`config.mk`:
```
export PLATFORM = ihp-sg13g2
export DESIGN_NAME = k2_run_ctrl
export DESIGN_NICKNAME = d
export VERILOG_FILES = /design/src/rtl/k2_ctrl_pkg.sv /design/src/rtl/sat_counter.sv /design/src/rtl/k2_run_ctrl.sv
export SDC_FILE = /design/constraint.sdc
export NUM_CORES = 1
export LEC_CHECK = 0
export ABC_AREA = 1
export BUFFER_PORTS_ARGS = -buffer_cell sg13g2_buf_2
export CAP_MARGIN = 30
export CELL_PAD_IN_SITES_DETAIL_PLACEMENT = 0
export CELL_PAD_IN_SITES_GLOBAL_PLACEMENT = 1
export CORE_AREA = 18 18 106 109
export DETAILED_ROUTE_END_ITERATION = 8
export DIE_AREA = 0 0 124 127
export PLACE_DENSITY = 0.85
export SLEW_MARGIN = 0
export SYNTH_ARGS = -nofsm -noshare
export SYNTH_HDL_FRONTEND = slang
export SYNTH_HIERARCHICAL = 1
export SYNTH_SLANG_ARGS = --single-unit
```
`constraint.sdc`:
```
create_clock -name clk -period 3.75 [get_ports clk]
set_clock_uncertainty 0.05 [all_clocks]
set_input_delay 0.5625 -clock clk [delete_from_list [all_inputs] [get_ports clk]]
set_output_delay 0.5625 -clock clk [all_outputs]
set_load 0.01 [all_outputs]
```
`src/rtl/k2_ctrl_pkg.sv`:
```
// k2_ctrl_pkg: shared types and default widths for the K2 run/step/load controller.
//   state_t  controller states
//   op_t     host command opcodes carried on cmd_op
package k2_ctrl_pkg;

    localparam int unsigned DEF_ADDR_W = 4;
    localparam int unsigned DEF_INST_W = 8;

    typedef enum logic [2:0] {
        IDLE  = 3'd0,
        LOAD  = 3'd1,
        RUN   = 3'd2,
        STEP  = 3'd3,
        BREAK = 3'd4
    } state_t;

    typedef enum logic [1:0] {
        OP_LOAD = 2'd0,
        OP_RUN  = 2'd1,
        OP_STEP = 2'd2,
        OP_HALT = 2'd3
    } op_t;

endpackage

```
`src/rtl/sat_counter.sv`:
```
// sat_counter: W-bit up counter that sticks at all-ones.
//   clk, resetn  rising-edge clock, synchronous active-low reset
//   clr          clear to zero (wins over en)
//   en           count one
//   count        current value
module sat_counter #(
    parameter int unsigned W = 16
) (
    input  logic         clk,
    input  logic         resetn,
    input  logic         clr,
    input  logic         en,
    output logic [W-1:0] count
);

    logic [W-1:0] count_q, count_d;

    always_comb begin
        count_d = count_q;
        if (clr) begin
            count_d = '0;
        end else if (en && (count_q != '1)) begin
            count_d = count_q + W'(1);
        end
    end

    always_ff @(posedge clk) begin
        if (!resetn) begin
            count_q <= '0;
        end else begin
            count_q <= count_d;
        end
    end

    assign count = count_q;

endmodule

```
`src/rtl/k2_run_ctrl.sv`:
```
// k2_run_ctrl: host-facing run/step/load controller for the K2 core.
//   cmd_valid/cmd_ready/cmd_op/cmd_data  host command port (LOAD, RUN, STEP, HALT)
//   pc, bp_en, bp_addr                   core PC and breakpoint setup
//   core_en, core_rst_n                  core clock-enable and reset request
//   imem_we/imem_waddr/imem_wdata        instruction memory write port
//   running, bp_hit, err, cycle_cnt      status
module k2_run_ctrl
    import k2_ctrl_pkg::*;
#(
    parameter int unsigned ADDR_W = DEF_ADDR_W,
    parameter int unsigned INST_W = DEF_INST_W,
    parameter int unsigned DEPTH  = 2 ** ADDR_W,
    parameter int unsigned CYC_W  = 16
) (
    input  logic              clk,
    input  logic              resetn,
    input  logic              cmd_valid,
    output logic              cmd_ready,
    input  logic [1:0]        cmd_op,
    input  logic [INST_W-1:0] cmd_data,
    input  logic [ADDR_W-1:0] pc,
    input  logic              bp_en,
    input  logic [ADDR_W-1:0] bp_addr,
    output logic              core_en,
    output logic              core_rst_n,
    output logic              imem_we,
    output logic [ADDR_W-1:0] imem_waddr,
    output logic [INST_W-1:0] imem_wdata,
    output logic              running,
    output logic              bp_hit,
    output logic              err,
    output logic [CYC_W-1:0]  cycle_cnt
);

    localparam logic [ADDR_W-1:0] LastAddr = ADDR_W'(DEPTH - 1);

    state_t            state_q;
    state_t            step_ret_q;  // state to return to after a STEP
    logic [ADDR_W-1:0] ptr_q;
    logic              bp_skip_q;
    logic              err_q;

    op_t  op;
    logic cmd_acc;
    logic bp_match;
    logic load_start;

    assign op        = op_t'(cmd_op);
    assign cmd_ready = (state_q != STEP);
    assign cmd_acc   = cmd_valid && cmd_ready;
    assign bp_match  = bp_en && (pc == bp_addr) && !bp_skip_q;

    // A breakpoint match (with or without a coincident HALT) stalls the core.
    assign core_en = (state_q == STEP) || ((state_q == RUN) && !bp_match);

    // The pointer is always 0 outside LOAD, so a LOAD from IDLE/BREAK writes byte 0.
    assign load_start = cmd_acc && (op == OP_LOAD) && ((state_q == IDLE) || (state_q == BREAK));
    assign imem_we    = cmd_acc && (op == OP_LOAD) &&
                        ((state_q == IDLE) || (state_q == LOAD) || (state_q == BREAK));
    assign imem_waddr = ptr_q;
    assign imem_wdata = cmd_data;

    assign running    = (state_q == RUN);
    assign bp_hit     = (state_q == BREAK);
    assign core_rst_n = (state_q != LOAD);
    assign err        = err_q;

    always_ff @(posedge clk) begin
        if (!resetn) begin
            state_q    <= IDLE;
            step_ret_q <= IDLE;
            ptr_q      <= '0;
            bp_skip_q  <= 1'b0;
            err_q      <= 1'b0;
        end else begin
            // The skipped breakpoint instruction has now executed.
            if (core_en) bp_skip_q <= 1'b0;
            case (state_q)
                IDLE, BREAK: begin
                    if (cmd_acc) begin
                        case (op)
                            OP_LOAD: begin
                                ptr_q   <= ptr_q + ADDR_W'(1);
                                err_q   <= 1'b0;
                                state_q <= LOAD;
                            end
                            OP_RUN: begin
                                bp_skip_q <= (state_q == BREAK);
                                state_q   <= RUN;
                            end
                            OP_STEP: begin
                                step_ret_q <= state_q;
                                state_q    <= STEP;
                            end
                            default: state_q <= IDLE;
                        endcase
                    end
                end
                LOAD: begin
                    if (cmd_acc) begin
                        case (op)
                            OP_LOAD: begin
                                err_q <= 1'b0;
                                if (ptr_q == LastAddr) begin
                                    ptr_q   <= '0;
                                    state_q <= IDLE;
                                end else begin
                                    ptr_q <= ptr_q + ADDR_W'(1);
                                end
                            end
                            OP_HALT: begin
                                ptr_q   <= '0;
                                state_q <= IDLE;
                            end
                            default: err_q <= 1'b1;
                        endcase
                    end
                end
                RUN: begin
                    if (cmd_acc && (op == OP_HALT)) begin
                        bp_skip_q <= 1'b0;
                        state_q   <= IDLE;
                    end else begin
                        if (cmd_acc) err_q <= 1'b1;
                        if (bp_match) state_q <= BREAK;
                    end
                end
                STEP:    state_q <= step_ret_q;
                default: state_q <= IDLE;
            endcase
        end
    end

    sat_counter #(
        .W (CYC_W)
    ) u_cycle_cnt (
        .clk    (clk),
        .resetn (resetn),
        .clr    (load_start),
        .en     (core_en),
        .count  (cycle_cnt)
    );

endmodule

```
==> results of run 1 <==
==> layout by cell type (no fill, tap or decap) <==
master,netlist,final
nand2_2,5,5
a21oi_1,24,24
a21oi_2,4,4
a22oi_1,1,1
dfrbpq_1,28,28
nand2_1,46,46
nor2b_2,2,2
inv_2,2,2
xor2_1,1,1
nand3_1,18,18
o21ai_1,4,4
a21o_1,1,1
and3_1,2,2
nor3_2,5,5
nand4_1,1,1
inv_4,2,2
nor3_1,8,8
and2_1,1,1
tiehi,2,28
nor2_1,26,26
nor2_2,3,3
buf_1,8,6
xnor2_1,5,5
inv_1,31,31
buf_4,1,5
nor2b_1,10,10
buf_2,2,40
nand2b_1,2,2
==> path summary, 6_finish.rpt <==
| kind | cells past startpoint | slack (ns) | from | end |
|---|---|---|---|---|
| worst max register to register | 12 | 1.81 | u_cycle_cnt/count[0]$_SDFFE_PP0P_ | u_cycle_cnt/count[7]$_SDFFE_PP0P_ |
| worst min register to register | 1 | 0.25 | step_ret_q[1]$_SDFFE_PN0P_ | step_ret_q[1]$_SDFFE_PN0P_ |
| worst max-delay path | 10 | 1.80 | pc[0] | core_en |
| worst min-delay path | 1 | 0.25 | step_ret_q[1]$_SDFFE_PN0P_ | step_ret_q[1]$_SDFFE_PN0P_ |
==> stage by stage <==
stage                     instance area (sq um)  std cells  power (uW)  setup WS [ns]  utilization, %
after global placement                     3716        306       610.3          1.793           48.93
after global routing                       3788        311       756.3          1.569           49.88
after floorplan                            3424        272       559.7          2.105               -
final                                      3788        311       716.3          1.799           49.88
after CTS                                  3788        311       724.4          1.780           49.88
after detailed placement                   3716        306       611.4          1.786           48.93
==> Yosys cell counts (all sizes together) <==
library cell / instances / area share (%)
nand4: 1 / 0.34
and2: 1 / 0.28
and3: 2 / 0.79
a22oi: 1 / 0.34
o21ai: 4 / 1.1
buf: 12 / 3.5
xnor2: 5 / 2.2
dfrbpq: 28 / 42
nor3: 13 / 4.8
xor2: 1 / 0.45
nand2: 51 / 12
nand3: 18 / 5.0
nand2b: 2 / 0.56
nor2: 29 / 6.8
a21o: 1 / 0.39
inv: 35 / 6.3
tiehi: 2 / 0.45
nor2b: 12 / 3.6
a21oi: 28 / 8.5
==> layout make-up <==
class                           count  area (sq um)  share of cell area, %
Timing Repair Buffer               46         406.4                  10.73
Multi-Input combinational cell    169          1530                  40.37
Inverter                           35         205.0                  5.412
Tie cell                           28         203.2                  5.364
Sequential cell                    28          1372                  36.21
Clock buffer                        5         72.58                  1.916
==> registers in the layout, summed over array words and instances (netlist names) <==
register / flops
u_cycle_cnt/count: 16
imem_waddr: 4
state_q: 3
step_ret_q: 3
bp_skip_q: 1
err: 1
==> kinds of logic (layout without fill, tap and decap cells) <==
logic type | after synthesis | count (layout) | share of synthesized area, %
compound gates | 34 | 34 | 10.37
flops | 28 | 28 | 42.40
xor+xnor | 6 | 6 | 2.692
other cells | 2 | 28 | 0.4487
simple gates | 129 | 129 | 34.21
buf+inv | 47 | 86 | 9.871
==> where the power goes <==
group          internal, uW  switching (uW)
combinational          59.3            92.7
clock                  49.4            63.0
sequential              435            16.5
==> routing by layer <==
metal / share of wire, % / global-route usage [%] / up-vias
Metal1: - / - / 897
Metal2: 58 / 13.78 / 656
Metal3: 41 / 8.051 / 12
Metal4: 0.66 / 0.09146 / 0
Metal5: 0 / 0 / -
==> metrics.csv, run 1 <==
metric,value,unit
cts-hold-fix-buffers,0,
grt_setup_unrepaired,false,
crit_slowest_cell,buf_1,
status,completed,
fin_crit,1.951,ns
gp_congestion,0.4913,
cts_root_buffer,buf_4,
start_util,42.59,%
clock_latency,0.20,ns
max_freq,512.6,MHz
wl_metal3,2372,um
post_cts_resized,0,
drt-total-wl,5769,um
p_leak,0.2432,uW
syn_area_per_cell,13.15,sq um
worstPathCellList,buf_2 > inv_1 > nor2_1 > nor2_1 > nor2b_1 > nand3_1 > nand2_1 > inv_1 > buf_1 > buf_2,
htreeDepth,2,
worstPathRequired,3.14,ns
drt_iter0_markers,63,
drv_slew,0,
cp-start-kind,primary input,
netlist_area,0.003235,sq mm
whs,0.2485,ns
cts_sinks,28,
hold_viol_final,0,
slew_headroom,90.85,%
antenna_found_initial,0,
cap_violations,0,
routed_via_density,5.032,
cts_setup_buffers,0,
wl_metal2,3357,um
drive_gt1_share,21.86,%
endpoint_kind,output port,
cp.arrival,1.34,ns
die_h,127,um
fp.dieW,124,um
wl_per_cell,18.55,um
synthCells,246,
cts.clk_slew.worst_paths,0.05,ns
die_area,0.01575,sq mm
critPathKind,in -> out,
drv_fanout,0,
cts_tree,done,
yosysUniqueCellTypes,29,
crit_family,buffers and inverters,
ys_ff_latch,28,
fill_cells,498,
drc,0,
slowest_delay,0.13,ns
final_antenna_net_count,0,
grt_overflow,0,
route.metal4.wl,38,um
synth_seq_area_share,42.40,%
hp-class,reg -> reg,
final_nets,335,
vdd_drop_max,0.001952,V
grtUsageTotal,5.276,%
setup_viol,0,
antennaDiodeCount,0,
grt_pass1_vias,1636,
setup_tns,0,ns
core-area,0.007595,sq mm
io_buffers,40,
grt_max_degree,9,
grt_pass1_wl,9417,um
yosysWarnings,4,
dr.pass1.iters,4,
cts_buffers,5,
p_per_area,189.1,mW/mm^2
cts.path.max_buffers,2,
dr_total_vias,1565,
critPathBufInv,5,
worst_slew_pin_slew,0.2295,ns
hpwlAfterDp,4812,um
tap-cell-count,0,
rows,23,
critPathMaxFanout,6,
fin_crit_sh,52.02,%
area_growth,17.11,%
top_level_ports,57,
No activity file was read; power rests on OpenSTA's default activity.
==> inputs of run 2 (changes only) <==
Settings changed: ABC_AREA 1 to 0, CORE_AREA 18 18 106 109 to 18 18 108 111, DIE_AREA 0 0 124 127 to 0 0 126 129, PLACE_DENSITY 0.85 to 0.79.
Clock period 3.75 ns to 2 ns, I/O delays scaled along.
==> run 2 against run 1 <==
- first-iteration DRC count up 27%
- area after synthesis shrank 2.2%
- largest power group unchanged
- largest cell class unchanged
- synthesized cell count down 15%
==> metrics.csv, run 2 <==
metric,value,unit,change
design_area,0.003709,sq mm,was 0.003788 sq mm
cts_root_buffer,buf_4,,unchanged
cts_sinks,28,,unchanged
drv_fanout,0,,unchanged
fill_cells,536,,was 498
largest_reg_flops,16,,unchanged
p_leak,0.2838,uW,was 0.2432 uW
yosysTopAreaCellShare,43.37,%,was 42.40%
cp-start-kind,flip-flop,,was primary input
worst_slew_pin_slew,0.3807,ns,was 0.2295 ns
cts.clk_slew.worst_paths,0.05,ns,about the same
worstPathCellList,buf_1 > and2_2 > nor4_2 > buf_2,,was buf_2 > inv_1 > nor2_1 > nor2_1 > nor2b_1 > nand3_1 > nand2_1 > inv_1 > buf_1 > buf_2
slew_headroom,84.82,%,was 90.85%
synthCells,210,,was 246
yosysTopAreaCell,dfrbpq_1,,unchanged
cap_violations,0,,unchanged
fin_crit_sh,74.66,%,
hpwlAfterDp,4767,um,was 4812 um
dpl-instance-area,0.003636,sq mm,was 0.003716 sq mm
final_antenna_net_count,0,,unchanged
cts-hold-fix-buffers,0,,unchanged
synth_area_leaders,"dfrbpq_1 (43%), a21oi_1 (5.5%), nand3_1 (5.2%)",,"was dfrbpq_1 (42%), nand2_1 (10%), a21oi_1 (6.7%)"
rows,24,,was 23
area_growth,17.27,%,was 17.11%
start_util,38.84,%,was 42.59%
vdd_drop_max,0.001580,V,was 0.001952 V
hold_viol_final,0,,unchanged
drive_gt1_share,19.27,%,was 21.86%
worstPathRequired,1.65,ns,was 3.14 ns
fp.dieW,126,um,was 124 um
netlist_area,0.003162,sq mm,was 0.003235 sq mm
wl_per_cell,21.59,um,was 18.55 um
dr.pass1.iters,4,,unchanged
reg2reg_slack,0.55,ns,was 1.81 ns
syn_area_per_cell,15.06,sq um,was 13.15 sq um
synthTopCellsByCount,"dfrbpq_1 (28), a21oi_1 (19), nand3_1 (18), nor2_1 (18), and2_1 (13)",,"was nand2_1 (46), inv_1 (31), dfrbpq_1 (28)"
wl_metal3,2555,um,was 2372 um
post_cts_resized,0,,unchanged
drt-total-wl,5937,um,was 5769 um
antennaDiodeCount,0,,unchanged
cp.arrival,1.14,ns,was 1.34 ns
critPathKind,reg -> out,,was in -> out
antenna_found_initial,0,,unchanged
clock_latency,0.20,ns,about the same
synth-simple-area-share,34.08,%,was 34.21%
drv_slew,0,,unchanged
cts_setup_buffers,0,,unchanged
die_area,0.01625,sq mm,was 0.01575 sq mm
p_per_area,297.4,mW/mm^2,was 189.1 mW/mm^2
grt_pass1_wl,9410,um,was 9417 um
synth_seq_area_share,43.37,%,was 42.40%
setup_viol,0,,unchanged
hp-class,reg -> reg,,unchanged
ys_ff_latch,28,,unchanged
yosysWarnings,4,,unchanged
synth_most_common_cell,dfrbpq_1,,was nand2_1
slowest_delay,0.25,ns,was 0.13 ns
grtUsageTotal,5.219,%,was 5.276%
cts.path.max_buffers,2,,unchanged
cts_buffers,5,,unchanged
core-area,0.008143,sq mm,was 0.007595 sq mm
grt_overflow,0,,unchanged
synth_compound_area_share,10.27,%,was 10.37%
muxShareOfSynthArea,3.442,%,was 0%
drt_iter0_markers,80,,was 63
wl_metal2,3287,um,was 3357 um
crit_family,simple AND/OR/NAND/NOR gates,,was buffers and inverters
drc,0,,unchanged
critPathBufInv,2,,was 5
die_h,129,um,was 127 um
io_buffers,40,,unchanged
dr_total_vias,1528,,"was 1,565"
grt_setup_unrepaired,false,,unchanged
yosysUniqueCellTypes,32,,was 29
htreeDepth,2,,unchanged
routed_via_density,5.556,,was 5.032
synth_ff_type,dfrbpq_1,,unchanged
fin_crit,1.493,ns,
critPathMaxFanout,8,,was 6
most-common-layout-cells,"buf_2 (40), dfrbpq_1 (28), tiehi (28), a21oi_1 (19)",,"was nand2_1 (46), buf_2 (40), inv_1 (31), dfrbpq_1 (28), tiehi (28)"
setup_tns,0,ns,unchanged
route.metal4.wl,94,um,was 38 um
max_freq,669.7,MHz,
status,completed,,unchanged
gp_congestion,0.4841,,was 0.4913
crit_slowest_cell,dfrbpq_1,,was buf_1
cts_tree,done,,unchanged
top_level_ports,57,,unchanged
grt_max_degree,9,,unchanged
final_nets,299,,was 335
grt_pass1_vias,1578,,"was 1,636"
endpoint_kind,output port,,unchanged
synth_comb_area_leader,simple AND/OR/NAND/NOR gates,,unchanged
yosys.area_share.xor_xnor,2.295,%,was 2.692%
mostFrequentLayoutCell,buf_2,,was nand2_1
tap-cell-count,0,,unchanged
-- run 2: worst min-delay path, stage by stage (launching register included) --
cell,delay (ns)
dfrbpq_1,0.18
a21oi_1,0.04
nor3_1,0.03
-- run 2: path summary, 6_finish.rpt --
kind | to | from | depth (start not counted)
setup / recovery | imem_we | state_q[0]$_SDFFE_PN0P_ | 4
hold / removal | err$_SDFFE_PN0P_ | err$_SDFFE_PN0P_ | 2
setup reg to reg | u_cycle_cnt/count[9]$_SDFFE_PP0P_ | state_q[2]$_SDFFE_PN0P_ | 7
hold reg to reg | err$_SDFFE_PN0P_ | err$_SDFFE_PN0P_ | 2
-- run 2: per-stage QoR --
stage / total power [uW] / hold WS, ns / worst slack (ns) / util, % / instances
6_report: 1103 / 0.2388 / 0.5068 / 45.54 / 275
5_1_grt: 1148 / 0.2536 / 0.4008 / 45.54 / 275
4_1_cts: 1112 / 0.2381 / 0.4765 / 45.54 / 275
3_5_place_dp: 900.1 / 0.2280 / 0.3556 / 44.65 / 270
3_3_place_gp: 898.8 / 0.2286 / 0.3997 / 44.65 / 270
2_1_floorplan: 870.4 / 0.2077 / 0.3895 / - / 236
-- run 2: cells by family (layout without fill, tap and decap cells) --
kind of cell,Yosys count,after routing
AND/OR/NAND/NOR,111,111
AO/OA/AOI/OAI,34,34
flip-flops,28,28
buffers and inverters,24,63
multiplexers,6,6
XOR/XNOR,5,5
other,2,28
-- run 2: final cells by class --
class                           count  area, sq um  area share (%)
Inverter                            9        48.99           1.321
Clock buffer                        5        72.58           1.957
Sequential cell                    28         1372           36.99
Timing Repair Buffer               49        428.2           11.55
Multi-Input combinational cell    156         1584           42.71
Tie cell                           28        203.2           5.479
-- run 2: routing by layer --
metal / GRT usage [%] / up-vias / part of all wire, %
Metal1: - / 848 / -
Metal4: 0 / 0 / 1.6
Metal5: 0 / - / 0
Metal3: 8.054 / 20 / 43
Metal2: 13.59 / 660 / 55
-- run 2: power breakdown --
part	switching [uW]	internal (uW)
Sequential	7.86	769
Combinational	64.2	47.1
Clock	122	92.8
Total	194	908
==> inputs of run 3 (changes only) <==
Settings changed: ABC_AREA 0 to 1, CORE_AREA 18 18 108 111 to 18 18 114 117, DIE_AREA 0 0 126 129 to 0 0 132 135, PLACE_DENSITY 0.79 to 0.76.
Clock period 2 ns to 1.2 ns, I/O delays scaled along.
==> run 3 against run 2 <==
- the run now ends with setup timing unresolved
- setup slack worse by 0.77 ns
- largest cell class unchanged
- sequential share of layout area fell by 5.7 points
- critical path type is now reg -> reg
- flip-flop and latch count unchanged
- combinational power rose to 6.0 times the previous value
- non-clock buffer count is 53 higher
- final area increased by 19%
- power up 120%
- largest power group unchanged
- core utilization up 3.5 points
- via count rose by 17%
==> metrics.csv, run 3 (synthesis gave the netlist of run 1 again) <==
metric,value,unit,change
status,"complete, but fails checks",,was completed
violations,setup timing,,
multi_input_area,0.001642,sq mm,was 0.001584 sq mm
max_freq,684.3,MHz,
route.metal4.wl,51,um,was 94 um
top_level_ports,57,,unchanged
cp_common_cell,nor3_2,,
htreeDepth,2,,unchanged
fin_crit,1.461,ns,
cts_tree,done,,unchanged
worst_slew_pin_slew,0.1869,ns,was 0.3807 ns
antenna_found_initial,0,,unchanged
grt_pass1_wl,10610,um,was 9410 um
worstPathCellList,nand2_2 > nor3_2 > nand4_1 > nor3_2 > nand3_1 > nor3_2 > nand3_1 > buf_4 > buf_1 > a21oi_2 > nor2b_2,,was buf_1 > and2_2 > nor4_2 > buf_2
largest_reg_flops,16,,unchanged
grt_setup_unrepaired,true,,was false
cts_root_buffer,buf_4,,unchanged
hold_viol_final,0,,unchanged
layout_setup_ws,-0.2614,ns,was 0.5068 ns
setup_viol,18,,was 0
critPathMaxFanout,8,,unchanged
endpoint_kind,flip-flop,,was output port
die_area,0.01782,sq mm,was 0.01625 sq mm
most-common-layout-cells,"buf_1 (54), buf_2 (45), nand2_1 (35), inv_1 (28), tiehi (28)",,"was buf_2 (40), dfrbpq_1 (28), tiehi (28), a21oi_1 (19)"
antennaDiodeCount,0,,unchanged
final_nets,391,,was 299
slew_headroom,92.55,%,was 84.82%
slowest_delay,0.20,ns,was 0.25 ns
routed_via_density,4.816,,was 5.556
cap_violations,0,,unchanged
grt_overflow,0,,unchanged
area_growth,36.90,%,was 17.27%
cts_sinks,28,,unchanged
dr_total_vias,1782,,"was 1,528"
io_buffers,40,,unchanged
hp-class,in -> reg,,was reg -> reg
dpl-instance-area,0.003999,sq mm,was 0.003636 sq mm
tap-cell-count,0,,unchanged
final_antenna_net_count,0,,unchanged
clock_latency,0.20,ns,about the same
setup_tns,-4.016,ns,was 0 ns
p_leak,0.3027,uW,was 0.2838 uW
critPathKind,reg -> reg,,was reg -> out
p_per_area,558.3,mW/mm^2,was 297.4 mW/mm^2
grt_pass1_vias,1804,,"was 1,578"
power,2473,uW,was 1103 uW
whs,0.2180,ns,was 0.2388 ns
hpwlAfterDp,5256,um,was 4767 um
drc,0,,unchanged
wl_per_cell,18.13,um,was 21.59 um
wl_metal2,3889,um,was 3287 um
wl_metal3,2766,um,was 2555 um
mostFrequentLayoutCell,buf_1,,was buf_2
cp.arrival,1.50,ns,was 1.14 ns
drv_fanout,0,,unchanged
fp.dieW,132,um,was 126 um
cp-start-kind,flip-flop,,unchanged
core-area,0.009027,sq mm,was 0.008143 sq mm
drt_iter0_markers,58,,was 80
die_h,135,um,was 129 um
area.sequential,0.001386,sq mm,was 0.001372 sq mm
fin_util,49.07,%,was 45.54%
gp_congestion,0.4710,,was 0.4841
crit_slowest_cell,dfrbpq_2,,was dfrbpq_1
grt_max_degree,9,,unchanged
start_util,35.84,%,was 38.84%
cts.path.max_buffers,2,,unchanged
drt-total-wl,6707,um,was 5937 um
rows,25,,was 24
design_area,0.004429,sq mm,was 0.003709 sq mm
dr.pass1.iters,4,,unchanged
grtUsageTotal,5.278,%,was 5.219%
cts_buffers,5,,unchanged
cts.clk_slew.worst_paths,0.06,ns,was 0.05 ns
fill_cells,576,,was 536
drv_slew,0,,unchanged
fin_crit_sh,121.8,%,
cts-hold-fix-buffers,0,,unchanged
drive_gt1_share,31.35,%,was 19.27%
vdd_drop_max,0.007901,V,was 0.001580 V
worstPathRequired,1.24,ns,was 1.65 ns
## run 3: critical path: cells and delay by family (launching register included)
family	cells	cell delay (ns)
and+or+nand+nor	8	0.82
DFF	1	0.20
buffers and inverters	2	0.20
AOI/OAI and AO/OA	1	0.06
## run 3: layout make-up
cell class,count,share of cell area [%]
Inverter,35,4.752
Tie cell,28,4.588
Clock buffer,8,2.130
Multi-Input combinational cell,169,37.07
Sequential cell,28,31.30
Timing Repair Buffer,102,20.16
## run 3: layer usage
metal   GRT usage, %  vias up  part of all wire, %
Metal1             -     1012                    -
Metal2         13.81      755                   58
Metal3         8.089       15                   41
Metal4       0.02730        0                 0.76
Metal5             0        -                    0
## run 3: path summary, 6_finish.rpt
kind / startpoint / to / slack, ns / cells after the start
worst max-delay path: u_cycle_cnt/count[0]$_SDFFE_PP0P_ / u_cycle_cnt/count[5]$_SDFFE_PP0P_ / -0.26 / 11
worst min-delay path: cmd_op[1] / bp_skip_q$_SDFF_PN0_ / 0.22 / 4
worst max register to register: u_cycle_cnt/count[0]$_SDFFE_PP0P_ / u_cycle_cnt/count[5]$_SDFFE_PP0P_ / -0.26 / 11
worst min register to register: err$_SDFFE_PN0P_ / err$_SDFFE_PN0P_ / 0.24 / 2
## run 3: power by group
group          internal, uW  total, uW  switching, uW
Sequential             1370       1410           44.6
Combinational           305        665            360
Clock                   183        396            213
Total                  1850       2470            618
## run 3: timing repair
item / in CTS / in global routing
gates resized for setup: 18 / 23
pin swaps: 7 / 12
setup endpoints to repair: 18 / 25
setup buffers: 14 / 13
## run 3: through the flow
stage | cells | worst slack [ns]
5_1_grt | 370 | -0.4031
3_3_place_gp | 338 | -0.1957
4_1_cts | 360 | -0.2689
6_report | 370 | -0.2614
2_1_floorplan | 272 | -0.3137
3_5_place_dp | 338 | -0.2585
